<file path="src/rtl/line_xfer_pkg.sv">
// Shared types and default geometry for the cache-line transfer controller.
package line_xfer_pkg;

  typedef enum logic [2:0] {
    IDLE,
    WB_LOAD,
    WB_BEAT,
    FILL_BEAT,
    DONE
  } state_t;

  localparam int DEF_CASH_STR_WIDTH = 64;
  localparam int DEF_SHIFT_LEN      = 32;
  localparam int DEF_TIMEOUT        = 255;
  localparam int DEF_BEATS          = DEF_CASH_STR_WIDTH / DEF_SHIFT_LEN;

  function automatic int calc_beats(input int line_w, input int beat_w);
    return line_w / beat_w;
  endfunction

endpackage

</file>
<file path="src/rtl/line_xfer_tmo.sv">
// Per-beat ack watchdog: counts stalled cycles in a beat state, flags expiry
// on the cycle the count would reach TIMEOUT.
module line_xfer_tmo #(
  parameter int TIMEOUT = 255
) (
  input  logic clk,
  input  logic not_reset,
  input  logic in_beat,
  input  logic ack,
  output logic expired
);

  localparam int CW = $clog2(TIMEOUT + 1);

  logic [CW-1:0] cnt;

  // Leaving the beat states clears the count, so every beat state is entered at zero.
  always_ff @(posedge clk or negedge not_reset) begin
    if (!not_reset) begin
      cnt <= '0;
    end else if (!in_beat || ack) begin
      cnt <= '0;
    end else begin
      cnt <= cnt + CW'(1);
    end
  end

  assign expired = in_beat && !ack && (cnt == CW'(TIMEOUT - 1));

endmodule

</file>
<file path="src/rtl/line_xfer_ctrl.sv">
// Sequences cache-line writeback/fill as BEATS memory beats and drives the external line shift register.
// Optional per-beat ack timeout is built only when LINE_XFER_TIMEOUT_EN is defined.
module line_xfer_ctrl
  import line_xfer_pkg::*;
#(
  parameter int CASH_STR_WIDTH = DEF_CASH_STR_WIDTH,
  parameter int SHIFT_LEN      = DEF_SHIFT_LEN,
  parameter int TIMEOUT        = DEF_TIMEOUT
) (
  input  logic clk,
  input  logic not_reset,
  input  logic wb_req,
  input  logic fill_req,
  output logic busy,
  output logic done,
  output logic err,
  output logic mem_rd,
  output logic mem_wr,
  input  logic mem_ack,
  output logic sr_load,
  output logic sr_mode,
  output logic sr_shift,
  output logic [$clog2(calc_beats(CASH_STR_WIDTH, SHIFT_LEN))-1:0] beat_idx
);

  localparam int BEATS = calc_beats(CASH_STR_WIDTH, SHIFT_LEN);
  localparam int IW    = $clog2(BEATS);

  state_t state;
  logic   fill_pend;
  logic   last_beat;
  logic   tmo_hit;

  assign last_beat = (beat_idx == IW'(BEATS - 1));

`ifdef LINE_XFER_TIMEOUT_EN
  logic in_beat;
  assign in_beat = (state == WB_BEAT) || (state == FILL_BEAT);

  line_xfer_tmo #(.TIMEOUT(TIMEOUT)) u_tmo (
    .clk       (clk),
    .not_reset (not_reset),
    .in_beat   (in_beat),
    .ack       (mem_ack),
    .expired   (tmo_hit)
  );

  always_ff @(posedge clk or negedge not_reset) begin
    if (!not_reset) begin
      err <= 1'b0;
    end else if (state == IDLE && (wb_req || fill_req)) begin
      err <= 1'b0;
    end else if (tmo_hit) begin
      err <= 1'b1;
    end
  end
`else
  assign tmo_hit = 1'b0;
  assign err     = 1'b0;
`endif

  // Load/shift strobes follow the ack in the same cycle the beat completes.
  assign sr_load  = (state == WB_LOAD) || (state == FILL_BEAT && mem_ack);
  assign sr_shift = (state == WB_BEAT) && mem_ack;

  always_ff @(posedge clk or negedge not_reset) begin
    if (!not_reset) begin
      state     <= IDLE;
      beat_idx  <= '0;
      fill_pend <= 1'b0;
      busy      <= 1'b0;
      done      <= 1'b0;
      mem_rd    <= 1'b0;
      mem_wr    <= 1'b0;
      sr_mode   <= 1'b0;
    end else begin
      done <= 1'b0;
      case (state)
        IDLE: begin
          beat_idx <= '0;
          if (wb_req) begin
            state     <= WB_LOAD;
            fill_pend <= fill_req;
            busy      <= 1'b1;
            sr_mode   <= 1'b0;
          end else if (fill_req) begin
            state   <= FILL_BEAT;
            busy    <= 1'b1;
            mem_rd  <= 1'b1;
            sr_mode <= 1'b1;
          end
        end
        WB_LOAD: begin
          state    <= WB_BEAT;
          mem_wr   <= 1'b1;
          beat_idx <= '0;
        end
        WB_BEAT: begin
          if (tmo_hit) begin
            state     <= DONE;
            done      <= 1'b1;
            mem_wr    <= 1'b0;
            fill_pend <= 1'b0;
            beat_idx  <= '0;
          end else if (mem_ack) begin
            beat_idx <= last_beat ? '0 : beat_idx + IW'(1);
            if (last_beat) begin
              mem_wr <= 1'b0;
              if (fill_pend) begin
                state     <= FILL_BEAT;
                fill_pend <= 1'b0;
                mem_rd    <= 1'b1;
                sr_mode   <= 1'b1;
              end else begin
                state <= DONE;
                done  <= 1'b1;
              end
            end
          end
        end
        FILL_BEAT: begin
          if (tmo_hit || (mem_ack && last_beat)) begin
            state    <= DONE;
            done     <= 1'b1;
            mem_rd   <= 1'b0;
            sr_mode  <= 1'b0;
            beat_idx <= '0;
          end else if (mem_ack) begin
            beat_idx <= beat_idx + IW'(1);
          end
        end
        DONE: begin
          state <= IDLE;
          busy  <= 1'b0;
        end
        default: begin
          state  <= IDLE;
          busy   <= 1'b0;
          mem_rd <= 1'b0;
          mem_wr <= 1'b0;
        end
      endcase
    end
  end

endmodule

</file>
<file path="config.mk">
export PLATFORM = ihp-sg13g2
export DESIGN_NAME = line_xfer_ctrl
export DESIGN_NICKNAME = d
export VERILOG_FILES = /design/src/rtl/line_xfer_pkg.sv /design/src/rtl/line_xfer_tmo.sv /design/src/rtl/line_xfer_ctrl.sv
export SDC_FILE = /design/constraint.sdc
export NUM_CORES = 1
export LEC_CHECK = 0
export BUFFER_PORTS_ARGS = -buffer_cell sg13g2_buf_2
export CORE_AREA = 18 18 81 84
export CTS_CLUSTER_SIZE = 4
export DETAILED_ROUTE_END_ITERATION = 16
export DIE_AREA = 0 0 99 102
export PLACE_DENSITY = 0.55
export SLEW_MARGIN = 10
export SYNTH_ARGS = -nofsm -noshare
export SYNTH_HDL_FRONTEND = slang
export SYNTH_SLANG_ARGS = --single-unit
</file>
<file path="constraint.sdc">
create_clock -name clk -period 0.84 [get_ports clk]
set_input_delay 0.084 -clock clk [delete_from_list [all_inputs] [get_ports clk]]
set_output_delay 0.084 -clock clk [all_outputs]
set_load 0.005 [all_outputs]
</file>
<file path="ihp-sg13g2_excerpts/config.mk">
# Some lines of ihp-sg13g2/config.mk
# A value set with ?= is a default, which the design's own settings replace.
export DONT_USE_CELLS += \
sg13g2_lgcp_1 \
sg13g2_sighold \
sg13g2_slgcp_1 \
sg13g2_dfrbp_2
export CORE_MARGIN ?= 17.5
export PLACE_DENSITY ?= 0.65
export MIN_ROUTING_LAYER    ?= Metal2
export MAX_ROUTING_LAYER    ?= Metal5
</file>
<file path="ihp-sg13g2_excerpts/tech.lef">
# Some lines of ihp-sg13g2/lef/sg13g2_tech.lef
LAYER Metal1
  TYPE ROUTING ;
  DIRECTION HORIZONTAL ;
  PITCH 0.42 ;
  WIDTH 0.16 ;
END Metal1
LAYER Metal2
  TYPE ROUTING ;
  DIRECTION VERTICAL ;
  PITCH 0.48 ;
  WIDTH 0.20 ;
END Metal2
LAYER Metal3
  TYPE ROUTING ;
  DIRECTION HORIZONTAL ;
  PITCH 0.42 ;
  WIDTH 0.20 ;
END Metal3
LAYER Metal4
  TYPE ROUTING ;
  DIRECTION VERTICAL ;
  PITCH 0.48 ;
  WIDTH 0.20 ;
END Metal4
LAYER Metal5
  TYPE ROUTING ;
  DIRECTION HORIZONTAL ;
  PITCH 0.42 ;
  WIDTH 0.20 ;
END Metal5
# Some lines of ihp-sg13g2/lef/sg13g2_stdcell.lef
SITE CoreSite
  CLASS CORE ;
  SIZE 0.48 BY 3.78 ;
END CoreSite
</file>
<file path="ihp-sg13g2_excerpts/setRC.tcl">
# Some lines of ihp-sg13g2/setRC.tcl
# Resistance in kohm and capacitance in pF, per um of wire. Final timing uses extracted values instead.
set_layer_rc -layer Metal2 -resistance 2.53519E-03 -capacitance 1.69121E-04
set_layer_rc -layer Metal3 -resistance 1.54329E-03 -capacitance 1.82832E-04
set_layer_rc -layer Metal4 -resistance 6.31424E-04 -capacitance 1.66454E-04
set_layer_rc -layer Metal5 -resistance 6.84051E-04 -capacitance 8.57431E-05
set_wire_rc -signal -resistance 2.07259E-03 -capacitance 1.73072E-04
set_wire_rc -clock -resistance 2.48603E-03 -capacitance 1.44812E-04
</file>
<file path="ihp-sg13g2_excerpts/cells.lib">
/* Excerpt of the cell library that the flow read, with its values unchanged. Cells: for some kinds
   of gate, the type with the most total area after synthesis of run 1. It also covers part of the
   worst setup path after layout of run 1. Some of that path's arcs have their delay table, with
   only the index points near the path's slews and loads. Other cells, attributes and tables are
   omitted. */
/* ihp-sg13g2/lib/sg13g2_stdcell_typ_1p20V_25C.lib */
library (sg13g2_stdcell_typ_1p20V_25C) {
  delay_model : table_lookup;
  capacitive_load_unit (1,pf);
  leakage_power_unit : "1pW";
  time_unit : "1ns";
  voltage_unit : "1V";
  nom_temperature : 25;
  nom_voltage : 1.2;
  operating_conditions (sg13g2_stdcell_typ_1p20V_25C) {
    process : 1;
    temperature : 25;
    voltage : 1.2;
  }
  lu_table_template (TIMING_DELAY_7x7ds1) {
    variable_1 : input_net_transition;
    variable_2 : total_output_net_capacitance;
  }
  cell (sg13g2_buf_1) {
    area : 7.2576;
    pin (X) {
      direction : "output";
      function : "A";
      timing () {
        related_pin : "A";
        timing_sense : positive_unate;
        timing_type : combinational;
        cell_fall (TIMING_DELAY_7x7ds1) {
          index_1 ("0.0186, 0.0966, 0.174");
          index_2 ("0.001, 0.0234");
          values ( \
            "0.0526983, 0.107891", \
            "0.0854813, 0.142136", \
            "0.105421, 0.163464" \
          );
        }
      }
    }
    pin (A) {
      direction : "input";
      capacitance : 0.00226339;
      rise_capacitance : 0.00229273;
      fall_capacitance : 0.00223405;
    }
  }
  cell (sg13g2_buf_8) {
    area : 23.5872;
    cell_leakage_power : 692.69;
    pin (X) {
      direction : "output";
      function : "A";
    }
    pin (A) {
      direction : "input";
      capacitance : 0.00856578;
      rise_capacitance : 0.00870885;
      fall_capacitance : 0.00842272;
    }
  }
  cell (sg13g2_dfrbpq_1) {
    area : 48.9888;
    cell_leakage_power : 510.516;
    pin (Q) {
      direction : "output";
      function : "IQ";
    }
    pin (CLK) {
      direction : "input";
      capacitance : 0.00276968;
      rise_capacitance : 0.00296935;
      fall_capacitance : 0.00253673;
    }
    pin (D) {
      direction : "input";
      capacitance : 0.00141962;
      rise_capacitance : 0.00140953;
      fall_capacitance : 0.00142972;
    }
    pin (RESET_B) {
      direction : "input";
      capacitance : 0.00508666;
      rise_capacitance : 0.00509659;
      fall_capacitance : 0.00507838;
    }
    ff (IQ,IQN) {
      clear : "RESET_B'";
      clocked_on : "CLK";
      next_state : "D";
    }
  }
  cell (sg13g2_dfrbpq_2) {
    area : 50.8032;
    pin (Q) {
      direction : "output";
      function : "IQ";
      timing () {
        related_pin : "CLK";
        timing_sense : non_unate;
        timing_type : rising_edge;
        cell_fall (TIMING_DELAY_7x7ds1) {
          index_1 ("0.0186, 0.0966, 0.174");
          index_2 ("0.001, 0.0468, 0.078");
          values ( \
            "0.166796, 0.229169, 0.264228", \
            "0.204373, 0.266674, 0.301771", \
            "0.229688, 0.291984, 0.327085" \
          );
        }
      }
    }
    pin (CLK) {
      direction : "input";
      capacitance : 0.00277906;
      rise_capacitance : 0.00297907;
      fall_capacitance : 0.00254571;
    }
    pin (D) {
      direction : "input";
      capacitance : 0.00142328;
      rise_capacitance : 0.00141333;
      fall_capacitance : 0.00143324;
    }
    pin (RESET_B) {
      direction : "input";
      capacitance : 0.00513072;
      rise_capacitance : 0.00514108;
      fall_capacitance : 0.00512209;
    }
    ff (IQ,IQN) {
      clear : "RESET_B'";
      clocked_on : "CLK";
      next_state : "D";
    }
  }
  cell (sg13g2_nand2b_1) {
    area : 9.072;
    cell_leakage_power : 128.618;
    pin (Y) {
      direction : "output";
      function : "!(!A_N*B)";
    }
    pin (A_N) {
      direction : "input";
      capacitance : 0.00224218;
      rise_capacitance : 0.0022721;
      fall_capacitance : 0.00221226;
    }
    pin (B) {
      direction : "input";
      capacitance : 0.00302537;
      rise_capacitance : 0.00314371;
      fall_capacitance : 0.00290704;
    }
  }
  cell (sg13g2_nand3_1) {
    area : 9.072;
    pin (Y) {
      direction : "output";
      function : "!(A*B*C)";
      timing () {
        related_pin : "C";
        timing_sense : negative_unate;
        timing_type : combinational;
        cell_fall (TIMING_DELAY_7x7ds1) {
          index_1 ("0.0186, 0.0966, 0.174");
          index_2 ("0.001, 0.0234");
          values ( \
            "0.0571511, 0.192513", \
            "0.0828929, 0.223763", \
            "0.099889, 0.250183" \
          );
        }
      }
    }
    pin (A) {
      direction : "input";
      capacitance : 0.00287977;
      rise_capacitance : 0.00291574;
      fall_capacitance : 0.0028438;
    }
    pin (B) {
      direction : "input";
      capacitance : 0.00300949;
      rise_capacitance : 0.00311491;
      fall_capacitance : 0.00290407;
    }
    pin (C) {
      direction : "input";
      capacitance : 0.00297917;
      rise_capacitance : 0.00310025;
      fall_capacitance : 0.00285809;
    }
  }
  cell (sg13g2_nor2b_2) {
    area : 12.7008;
    pin (Y) {
      direction : "output";
      function : "!(A+!B_N)";
      timing () {
        related_pin : "A";
        timing_sense : negative_unate;
        timing_type : combinational;
        cell_rise (TIMING_DELAY_7x7ds1) {
          index_1 ("0.0186, 0.0966");
          index_2 ("0.001, 0.0468");
          values ( \
            "0.0307219, 0.166918", \
            "0.0513053, 0.202243" \
          );
        }
      }
    }
    pin (A) {
      direction : "input";
      capacitance : 0.00567165;
      rise_capacitance : 0.00582798;
      fall_capacitance : 0.00551533;
    }
    pin (B_N) {
      direction : "input";
      capacitance : 0.00268047;
      rise_capacitance : 0.00272502;
      fall_capacitance : 0.00263592;
    }
  }
}
</file>
# The excerpt's cells in the synthesized netlist of run 1
[synth_cells_by_type]
columns = ["lib_cell", "n", "area_um2"]
rows = [
  ["dfrbpq_1", 10, 489.9],
  ["nand2b_1", 6, 54.4],
  ["buf_8", 2, 47.2],
  ["nor2b_2", 1, 12.7],
  ["nand3_1", 1, 9.1],
  ["buf_1", 1, 7.3],
  ["types not in the excerpt (18)", 44, 428.1],
  ["total", 65, 1048.6],
]

# Worst setup path after layout of run 1, arc by arc
# Loads are pin plus wire capacitance. Wire resistance can move a delay away from a plain table lookup.
[layout_launch]
path_type = "register -> register"
launch_clock_arrival_ns = 0.1550
[layout_arcs]
columns = ["lib_cell", "pins", "edges", "input_wire_delay_ns", "input_transition_ns", "fanout", "load_cap_pF", "arc_delay_ns", "t_out_ns"]
rows = [
  ["dfrbpq_2", "CLK -> Q", "rise -> fall", 0.0000, 0.0527, 7, 0.0372, 0.2320, 0.3870],
  ["buf_1", "A -> X", "fall -> fall", 0.0007, 0.0697, 1, 0.0072, 0.0898, 0.4775],
  ["nor2b_2", "A -> Y", "fall -> rise", 0.0001, 0.0328, 2, 0.0089, 0.0585, 0.5360],
  ["nand3_1", "C -> Y", "rise -> fall", 0.0001, 0.0548, 1, 0.0039, 0.0872, 0.6233],
  ["o21ai_1", "B1 -> Y", "fall -> rise", 0.0000, 0.0636, 1, 0.0069, 0.0632, 0.6865],
  ["mux2_1", "S -> X", "rise -> fall", 0.0001, 0.1032, 1, 0.0017, 0.1760, 0.8626],
]
[layout_capture]
arrival_time_ns = 0.8626
required_time_ns = 0.8862
setup_slack_ns = 0.0236

==> run summary, run 1 <==
Status - finished clean
Vias post-DR - 539
Initial DRT Pass Iterations - 2
Register area share after synthesis - 46.72%
Routed wire length - 2.098 mm
Max-cap violations - 0
Least-Margin Pin Slew - 0.1338 ns
H-Tree Depth - 1
Nets@finish - 99
Io pins - 14
Initial antenna violation count - 0
Peak per-stage delay on the critical path - 0.23 ns
Synth Flop Type - dfrbpq_1
Post-synth top area cell - dfrbpq_1
CP Capture Type - flip-flop
Syn-to-layout area delta - 22.15%
Number of global-route vias before repair - 551
RSZ-0062 raised after global routing - yes
CORE AREA - 4010 um^2
Clock-pin slew on the worst setup and hold paths - 0.06 ns
Period utilization - 97.19%
Initial Utilization - 26.15%
Die Height - 102 um
Synth Instances - 65
Mapped Area - 1049 um^2
Worst VDD drop - 0.007990 V
First-pass GRT wire length - 3.268 mm
Tap cells - 0
Starting DRC count in detailed routing - 50
Syn. warnings - 1
Top cells by area, synth - dfrbpq_1, nand2b_1, buf_8
Crit Path Class - flip-flop to flip-flop
Largest net degree at the start of global routing - 9
Clock Skew - 0.005576 ns
Die ar. - 10,100 um^2
Critical Path Start Type - flip-flop
Final ANT Viol Nets - 0
Max-fanout violation count - 0
Tot GR Track Use - 2.952%
Post-DR wirelength/cell - 22.80 um
Slew HR - 94.66%
Post-DP HPWL - 1.521 mm
Layout cell share with drive strength beyond 1 - 30.43%
Count of input and output buffers - 12
Power Density - 1656 nW/um^2
WP data arrival - 0.86 ns
Worst-path fanout max - 7
Chip Width - 99 um
Max Transition Viols Final - 0
Seq cells post-synth - 10
Slowest cell on crit path - dfrbpq_2
Top-count cell post-synth - dfrbpq_1
Leakage dissipation - 176.2 nW
CTS tree - done
Crit-path cells - buf_1, nor2b_2, nand3_1, o21ai_1, mux2_1
Synth Area per Inst - 16.13 um^2
CTS root buffer - buf_2
Row cnt - 17
Clock period minus worst slack - 0.8164 ns
Num CTS Buffers - 3
Total grt overflow - 0
Antenna cells - 0
Yosys top cell area share - 46.72%
Reg2reg path depth - 5
Final Hold Viols - 0
Max Clock Freq - 1225 MHz
Detailed-route DRC error count - 0
Reg2Reg Setup Slack - 0.02 ns
Hold Crit Class - input port to flip-flop
CTS max path bufs - 2
Routability cong. - 0.4510
Via density - 5.859
Setup TNS - 0 ns
Number of distinct library cells after synthesis - 24
Syn nets - 70
Final setup fails - 0
Clock sinks - 10
CP Data Required Time - 0.89 ns
Hold path depth - 3
Power after layout - 0.002121 W
Latest clock arrival within the worst-skew pair - 0.16 ns
Most frequent cells after synthesis - dfrbpq_1, nand2b_1, a21oi_1, nand2_1, o21ai_1
==> stage by stage <==
step           hold WS (ns)  cells  setup slack, ns  util, %  area [um^2]
2_1_floorplan        0.1810     65          0.08071        -         1049
3_3_place_gp         0.2782     83          0.02917    29.05         1165
3_5_place_dp         0.2793     83          0.02146    29.05         1165
4_1_cts              0.1198     88          0.02029    30.23         1212
5_1_grt              0.1060     92         -0.03981    31.95         1281
6_report             0.1262     92          0.02363    31.95         1281
==> per-layer routing <==
metal	vias up	GRT usage [%]	wire length [um]
Metal1	283	-	-
Metal3	2	4.980	907
Metal4	0	0	2
Metal2	254	7.005	1187
Metal5	-	0	0
==> final cells by class <==
cell class	count	area (um^2)
clock buffers	3	27.22
fillers	274	2729
inverters	4	21.77
multi-input cells	46	469.9
flip-flops and latches	10	495.3
tie cells	1	7.258
repair buffers	28	259.5
==> logic make-up after synthesis <==
logic type	synth area share (%)
multiplexers	5.537
flip-flops	46.72
AND/OR/NAND/NOR	22.67
AO/OA/AOI/OAI	15.73
other	0.6921
buffers and inverters	8.651
==> sequential cells by signal (all words and copies together) (netlist names) <==
signal / flops
sr_mode: 1
busy: 1
beat_idx: 1
done: 1
mem_wr: 1
state: 3
mem_rd: 1
fill_pend: 1
==> final timing paths <==
kind | from | end
max reg2reg | state[2] | sr_mode
max | state[2] | sr_mode
min | fill_req | fill_pend
min reg2reg | busy | busy
min in group asynchronous | not_reset | state[0]
max in group asynchronous | not_reset | done
==> report_power, final <==
group          switching, W  internal (W)  total [W]
Combinational      0.000408      0.000491   0.000898
Sequential         0.000120      0.000936    0.00106
Clock             0.0000961     0.0000711   0.000167
Total              0.000623       0.00150    0.00212
==> repair_timing <==
item	CTS	global route
hold buffers	0	0
resized for setup	3	5
hold endpoints to repair	0	0
endpoints found under the setup margin	2	6
pin swaps	0	3
setup buffers	2	4
==> critical path: cells and delay by family, from the launching register on <==
kind,cells,cell delay [ns]
muxes,1,0.18
AOI/OAI and AO/OA,1,0.06
and+or+nand+nor,2,0.15
DFF,1,0.23
buffers and inverters,1,0.09
==> placed cells by master, fill, tap and decap left out <==
cell type and n:
mux2_1 1, nand2_1 5, or2_1 1, nor2b_2 2, nor2_2 1, a21oi_1 5
buf_1 13, and2_2 1, dfrbpq_1 7, a21o_1 1, mux2_2 2, nor2b_1 1
buf_2 16, nor2_1 4, inv_1 4, nand2b_2 1, nor3_1 4, nand4_1 1
tielo 1, dfrbpq_2 3, o21ai_1 5, a22oi_1 3, buf_8 2, nand3_1 1
nand2b_1 5, a221oi_1 2
(Power assumes the default switching activity.)
==> run 2, diff against run 1 <==
--- a/config.mk
+++ b/config.mk
@@ -7,4 +7,5 @@
 export LEC_CHECK = 0
 export BUFFER_PORTS_ARGS = -buffer_cell sg13g2_buf_2
+export CAP_MARGIN = 5
 export CORE_AREA = 18 18 81 84
 export CTS_CLUSTER_SIZE = 4
==> constraint.sdc (replaced) <==
create_clock -name clk -period 0.84 [get_ports clk]
set_input_delay 0.084 -clock clk [delete_from_list [all_inputs] [get_ports clk]]
set_output_delay 0.084 -clock clk [all_outputs]
set_load 0.05 [all_outputs]
==> run summary, run 2 (synthesis gave the netlist of run 1 again) <==
CP Launch Point - state[2]
CTS tree - done
Reg2Reg Setup Slack - 0.02 ns (about the same)
Sw Share - 36.53% (+7.1 points)
Crit Path Class - flip-flop to primary output
Commonest non-fill, non-tap cell in the layout - buf_2
Peak per-stage delay on the critical path - 0.21 ns (-0.02 ns)
Crit-path cells - buf_2, nand2b_1, a21oi_2, buf_8
Die ar. - 10,100 um^2 (unchanged)
WP data arrival - 0.74 ns (-0.12 ns)
RSZ-0062 raised after global routing - yes
Layout cell share with drive strength beyond 1 - 36.46% (+6.0 points)
Slowest cell on crit path - dfrbpq_2
Max-cap violations - 0 (unchanged)
Vias post-DR - 536 (-0.56%)
Count of input and output buffers - 12 (unchanged)
Antenna cells - 0 (unchanged)
First-pass GRT wire length - 3.470 mm (+6.2%)
Initial antenna violation count - 0 (unchanged)
WL Metal4 - 71 um (+3500%)
Final Hold Viols - 0 (unchanged)
Tap cells - 0 (unchanged)
WL Metal2 - 1.318 mm (+11%)
Total grt overflow - 0 (unchanged)
Internal Power - 0.001569 W (+4.8%)
Chip Width - 99 um (unchanged)
Io pins - 14 (unchanged)
Most flops, register - state
Routability cong. - 0.4510 (unchanged)
H-Tree Depth - 1 (unchanged)
Initial Utilization - 26.15% (unchanged)
Via density - 5.583 (-4.7%)
Metal3 wire length - 750 um (-17%)
Final setup fails - 0 (unchanged)
Least-Margin Pin Slew - 0.1282 ns (-0.005650 ns)
Fillers - 270 (-1.5%)
Power Density - 1844 nW/um^2 (+11%)
Nets@finish - 102 (+3.0%)
Setup TNS - 0 ns (unchanged)
Placement-stage cell area - 1188 um^2 (+2.0%)
R2r startpoint - state[0]
Row cnt - 17 (unchanged)
Clock-pin slew on the worst setup and hold paths - 0.06 ns (about the same)
Max-fanout violation count - 0 (unchanged)
Final ANT Viol Nets - 0 (unchanged)
Max reg flops - 3 (unchanged)
Slew HR - 94.89% (+0.23 points)
Worst-path fanout max - 4 (-3)
Status - finished clean
Psw - 0.0009031 W (+45%)
Critical Path Start Type - flip-flop
Largest net degree at the start of global routing - 9 (unchanged)
CP Data Required Time - 0.76 ns (-0.13 ns)
Number of global-route vias before repair - 573 (+4.0%)
Leakage dissipation - 172.8 nW (-1.9%)
Post-DR wirelength/cell - 22.29 um (-2.2%)
Latest clock arrival within the worst-skew pair - 0.17 ns (about the same)
Share of power burned in combinational logic - 50.1% (+7.8 points)
Most frequent cells in the layout - buf_2, buf_1, nand2b_1, dfrbpq_1
Pre-CTS WS - 0.03518 ns (+0.01372 ns)
Reg2reg path depth - 5 (unchanged)
Final Cell Area - 1341 um^2 (+4.7%)
Starting DRC count in detailed routing - 37 (-26%)
Clock Skew - 0.005730 ns (+0.0001543 ns)
Initial DRT Pass Iterations - 4 (+2)
Post-DP HPWL - 1.493 mm (-1.8%)
Num CTS Buffers - 3 (unchanged)
Clock sinks - 10 (unchanged)
CP Capture Type - primary output
Die Height - 102 um (unchanged)
Period utilization - 98.16% (+0.97 points)
Detailed-route DRC error count - 0 (unchanged)
PnR worst setup slack - 0.01548 ns (-0.008156 ns)
Reg2Reg Capture Point - sr_mode
Non-filler cells, final - 96 (+4.3%)
Syn-to-layout area delta - 27.85%
Part of the power in registers - 42.0% (-7.8 points)
WHS - 0.09230 ns (-0.03391 ns)
Clock period minus worst slack - 0.8245 ns (+0.008156 ns)
Hold Crit Class - input port to async pin
Max Transition Viols Final - 0 (unchanged)
Tot GR Track Use - 3.191% (+0.24 points)
CORE AREA - 4010 um^2 (unchanged)
Clock network fraction of total power - 7.9% (about the same)
CTS max path bufs - 2 (unchanged)
Inst Count DP - 85 (+2.4%)
CTS root buffer - buf_2
Max Clock Freq - 1213 MHz (-0.99%)
Worst VDD drop - 0.005104 V (-36%)
Routed wire length - 2.140 mm (+2.0%)
CTS Hold Bufs - 0 (unchanged)
run 2: final cells by class:
type | instances | area, um^2 | share of cell area, %
Multi-Input combinational cell | 46 | 480.8 | 35.86
Timing Repair Buffer | 31 | 299.4 | 22.33
Clock buffer | 4 | 34.47 | 2.571
Sequential cell | 10 | 497.1 | 37.08
Inverter | 4 | 21.77 | 1.624
Tie cell | 1 | 7.258 | 0.5413
run 2: critical path, delay by kind of cell (launching register included):
kind | cells | cell delay [ns]
flops | 1 | 0.21
simple gates | 1 | 0.09
compound gates | 1 | 0.08
buf+inv | 2 | 0.19
run 2: worst max path at each step:
stage / end / slack (ns)
after detailed placement: sr_mode / 0.04
after CTS: sr_shift / 0.0008
after global placement: sr_mode / 0.04
after floorplan: sr_mode / 0.006
after global routing: sr_mode / -0.04
final: sr_load / 0.02
run 2: metal layers:
layer   vias to the layer above  global-route usage, %  part of all wire [%]
Metal1                      292                      -                     -
Metal2                      229                  9.262                    62
Metal3                       15                  4.051                    35
Metal4                        0                      0                   3.3
Metal5                        -                      0                     0
run 2: power by group through the flow:
stage / combinational [W] / clock (W) / sequential [W]
after global placement: 0.00103 / 0 / 0.00105
final: 0.00124 / 0.000196 / 0.00104
after floorplan: 0.000626 / 0 / 0.00123
after detailed placement: 0.00104 / 0 / 0.00106
after global routing: 0.00135 / 0.000226 / 0.00106
after CTS: 0.00116 / 0.000202 / 0.00103
run 2: metrics by stage:
step | utilization, % | power (W)
floorplan | - | 0.001854
global placement | 29.64 | 0.002079
detailed placement | 29.64 | 0.002095
CTS | 32.17 | 0.002392
global route | 33.44 | 0.002636
finish | 33.44 | 0.002472
run 2: what timing repair did:
item | in CTS | in global routing
gates resized for setup | 7 | 8
setup endpoints to repair | 2 | 7
pin swaps | 0 | 4
setup buffers | 4 | 3
==> run 3, diff against run 2 <==
Settings changed: CORE_AREA 18 18 81 84 to 35 35 98 101, DIE_AREA 0 0 99 102 to 0 0 133 136.
==> run summary, run 3 (synthesis gave the netlist of run 1 again) <==
Status - finished with violations
Failing checks - setup timing
PnR worst setup slack - -0.01092 ns (-0.02640 ns)
Worst VDD drop - 0.008190 V (+60%)
Setup TNS - -0.01092 ns (-0.01092 ns)
Pre-CTS WS - 0.02656 ns (-0.008612 ns)
Slowest cell on crit path - dfrbpq_2
Count of input and output buffers - 12 (unchanged)
Slew HR - 94.69% (-0.19 points)
WP buf/inv - 2 (unchanged)
Routability cong. - 0.4609 (+2.2%)
Layout cell share with drive strength beyond 1 - 33.33% (-3.1 points)
Final setup fails - 1 (+1)
Syn-to-layout area delta - 31.66%
CP Capture Type - primary output
WP data arrival - 0.77 ns (+0.03 ns)
First-pass GRT wire length - 3.398 mm (-2.1%)
Largest net degree at the start of global routing - 9 (unchanged)
Least-Margin Pin Slew - 0.1330 ns (+0.004874 ns)
CORE AREA - 3803 um^2 (-5.2%)
Crit-path leading delay family - flip-flops
Worst-path fanout max - 8 (+4)
R2r startpoint - state[1]
Row cnt - 16 (-1)
Num CTS Buffers - 3 (unchanged)
Via density - 5.535 (-0.86%)
Period utilization - 101.3% (+3.1 points)
H-Tree Depth - 1 (unchanged)
Power Density - 1850 nW/um^2 (+0.35%)
Final ANT Viol Nets - 0 (unchanged)
Max-cap violations - 0 (unchanged)
CTS Hold Bufs - 0 (unchanged)
Tot GR Track Use - 1.782% (-1.4 points)
CTS root buffer - buf_2
Antenna cells - 0 (unchanged)
Detailed-route DRC error count - 0 (unchanged)
CP Depth - 4 (unchanged)
HP Start - fill_req
Leakage dissipation - 157.8 nW (-8.6%)
Max Clock Freq - 1175 MHz (-3.1%)
Clock-pin slew on the worst setup and hold paths - 0.06 ns (about the same)
Hold path depth - 3
Routed wire length - 2.355 mm (+10%)
CTS max path bufs - 2 (unchanged)
Crit path top cell by count - buf_8
Tap cells - 0 (unchanged)
Max Transition Viols Final - 0 (unchanged)
Max reg flops - 3 (unchanged)
Final core occ - 36.31% (+2.9 points)
Clock period minus worst slack - 0.8509 ns (+0.02640 ns)
Clock Skew - 0.005147 ns (-0.0005828 ns)
Post-DP HPWL - 1.810 mm (+21%)
Commonest non-fill, non-tap cell in the layout - buf_1
Io pins - 14 (unchanged)
Critical Path Start Type - flip-flop
Starting DRC count in detailed routing - 30 (-19%)
Latest clock arrival within the worst-skew pair - 0.16 ns (about the same)
CP Data Required Time - 0.76 ns (about the same)
Die ar. - 18,090 um^2 (+79%)
Vias post-DR - 548 (+2.2%)
Crit-path cells - buf_8, nand2b_1, nor3_2, buf_8
Peak per-stage delay on the critical path - 0.21 ns (about the same)
Initial antenna violation count - 0 (unchanged)
Initial Utilization - 27.58% (+1.4 points)
CP Launch Point - state[1]
Post-DR wirelength/cell - 23.79 um (+6.7%)
Clock sinks - 10 (unchanged)
Crit Path Class - flip-flop to primary output
Initial DRT Pass Iterations - 3 (-1)
Total grt overflow - 0 (unchanged)
Number of global-route vias before repair - 505 (-12%)
Final Hold Viols - 0 (unchanged)
Die Height - 136 um (+33%)
Max-fanout violation count - 0 (unchanged)
Hold Crit Class - input port to flip-flop
Most frequent cells in the layout - buf_1, buf_2, nand2b_1, dfrbpq_1
WHS - 0.1238 ns (+0.03155 ns)
CTS tree - done
Reg2reg path depth - 5 (unchanged)
RSZ-0062 raised after global routing - yes
Nets@finish - 105 (+2.9%)
Chip Width - 133 um (+34%)
Most flops, register - state
[run 3: worst paths after layout]
| path | slack [ns] | to |
|---|---|---|
| hold reg to reg | 0.30 | busy |
| setup / recovery | -0.01 | sr_shift |
| max in group asynchronous | 0.51 | fill_pend |
| setup reg to reg | 0 | sr_mode |
| hold / removal | 0.12 | fill_pend |
| min in group asynchronous | 0.18 | state[2] |
[run 3: worst min-delay path: cells and delay by family]
kind          cells  cell delay, ns
buf+inv           1            0.07
simple gates      2            0.10
[run 3: final cells by class]
class                           instances  area (um^2)
Tie cell                                1        7.258
Fill cell                             253         2422
Sequential cell                        10        497.1
Clock buffer                            4        34.47
Inverter                                4        21.77
Multi-Input combinational cell         46        484.4
Timing Repair Buffer                   34        335.7
[run 3: timing repair]
| action | 4_1_cts | 5_1_grt |
|---|---|---|
| gates resized for setup | 13 | 4 |
| pin swaps | 1 | 3 |
| setup buffers | 4 | 6 |
| endpoints found under the hold margin | 0 | 0 |
| endpoints found under the setup margin | 2 | 7 |
[run 3: where the power goes]
| group | switching, W | internal (W) |
|---|---|---|
| registers | 0.0000951 | 0.000938 |
| clock network | 0.000102 | 0.0000844 |
| logic | 0.000720 | 0.000615 |
[run 3: metal layers]
layer | part of all wire [%] | wire, um | GRT usage (%)
Metal2 | 60 | 1412 | 4.615
Metal3 | 40 | 931 | 2.736
Metal4 | 0.47 | 11 | 0
Metal5 | 0 | 0 | 0
[run 3: metrics by stage]
stage	instances	total power, W	instance area [um^2]
global route	99	0.002709	1381
finish	99	0.002555	1381
CTS	94	0.002483	1321
global placement	86	0.002127	1196
detailed placement	86	0.002133	1196
floorplan	65	0.001854	1058
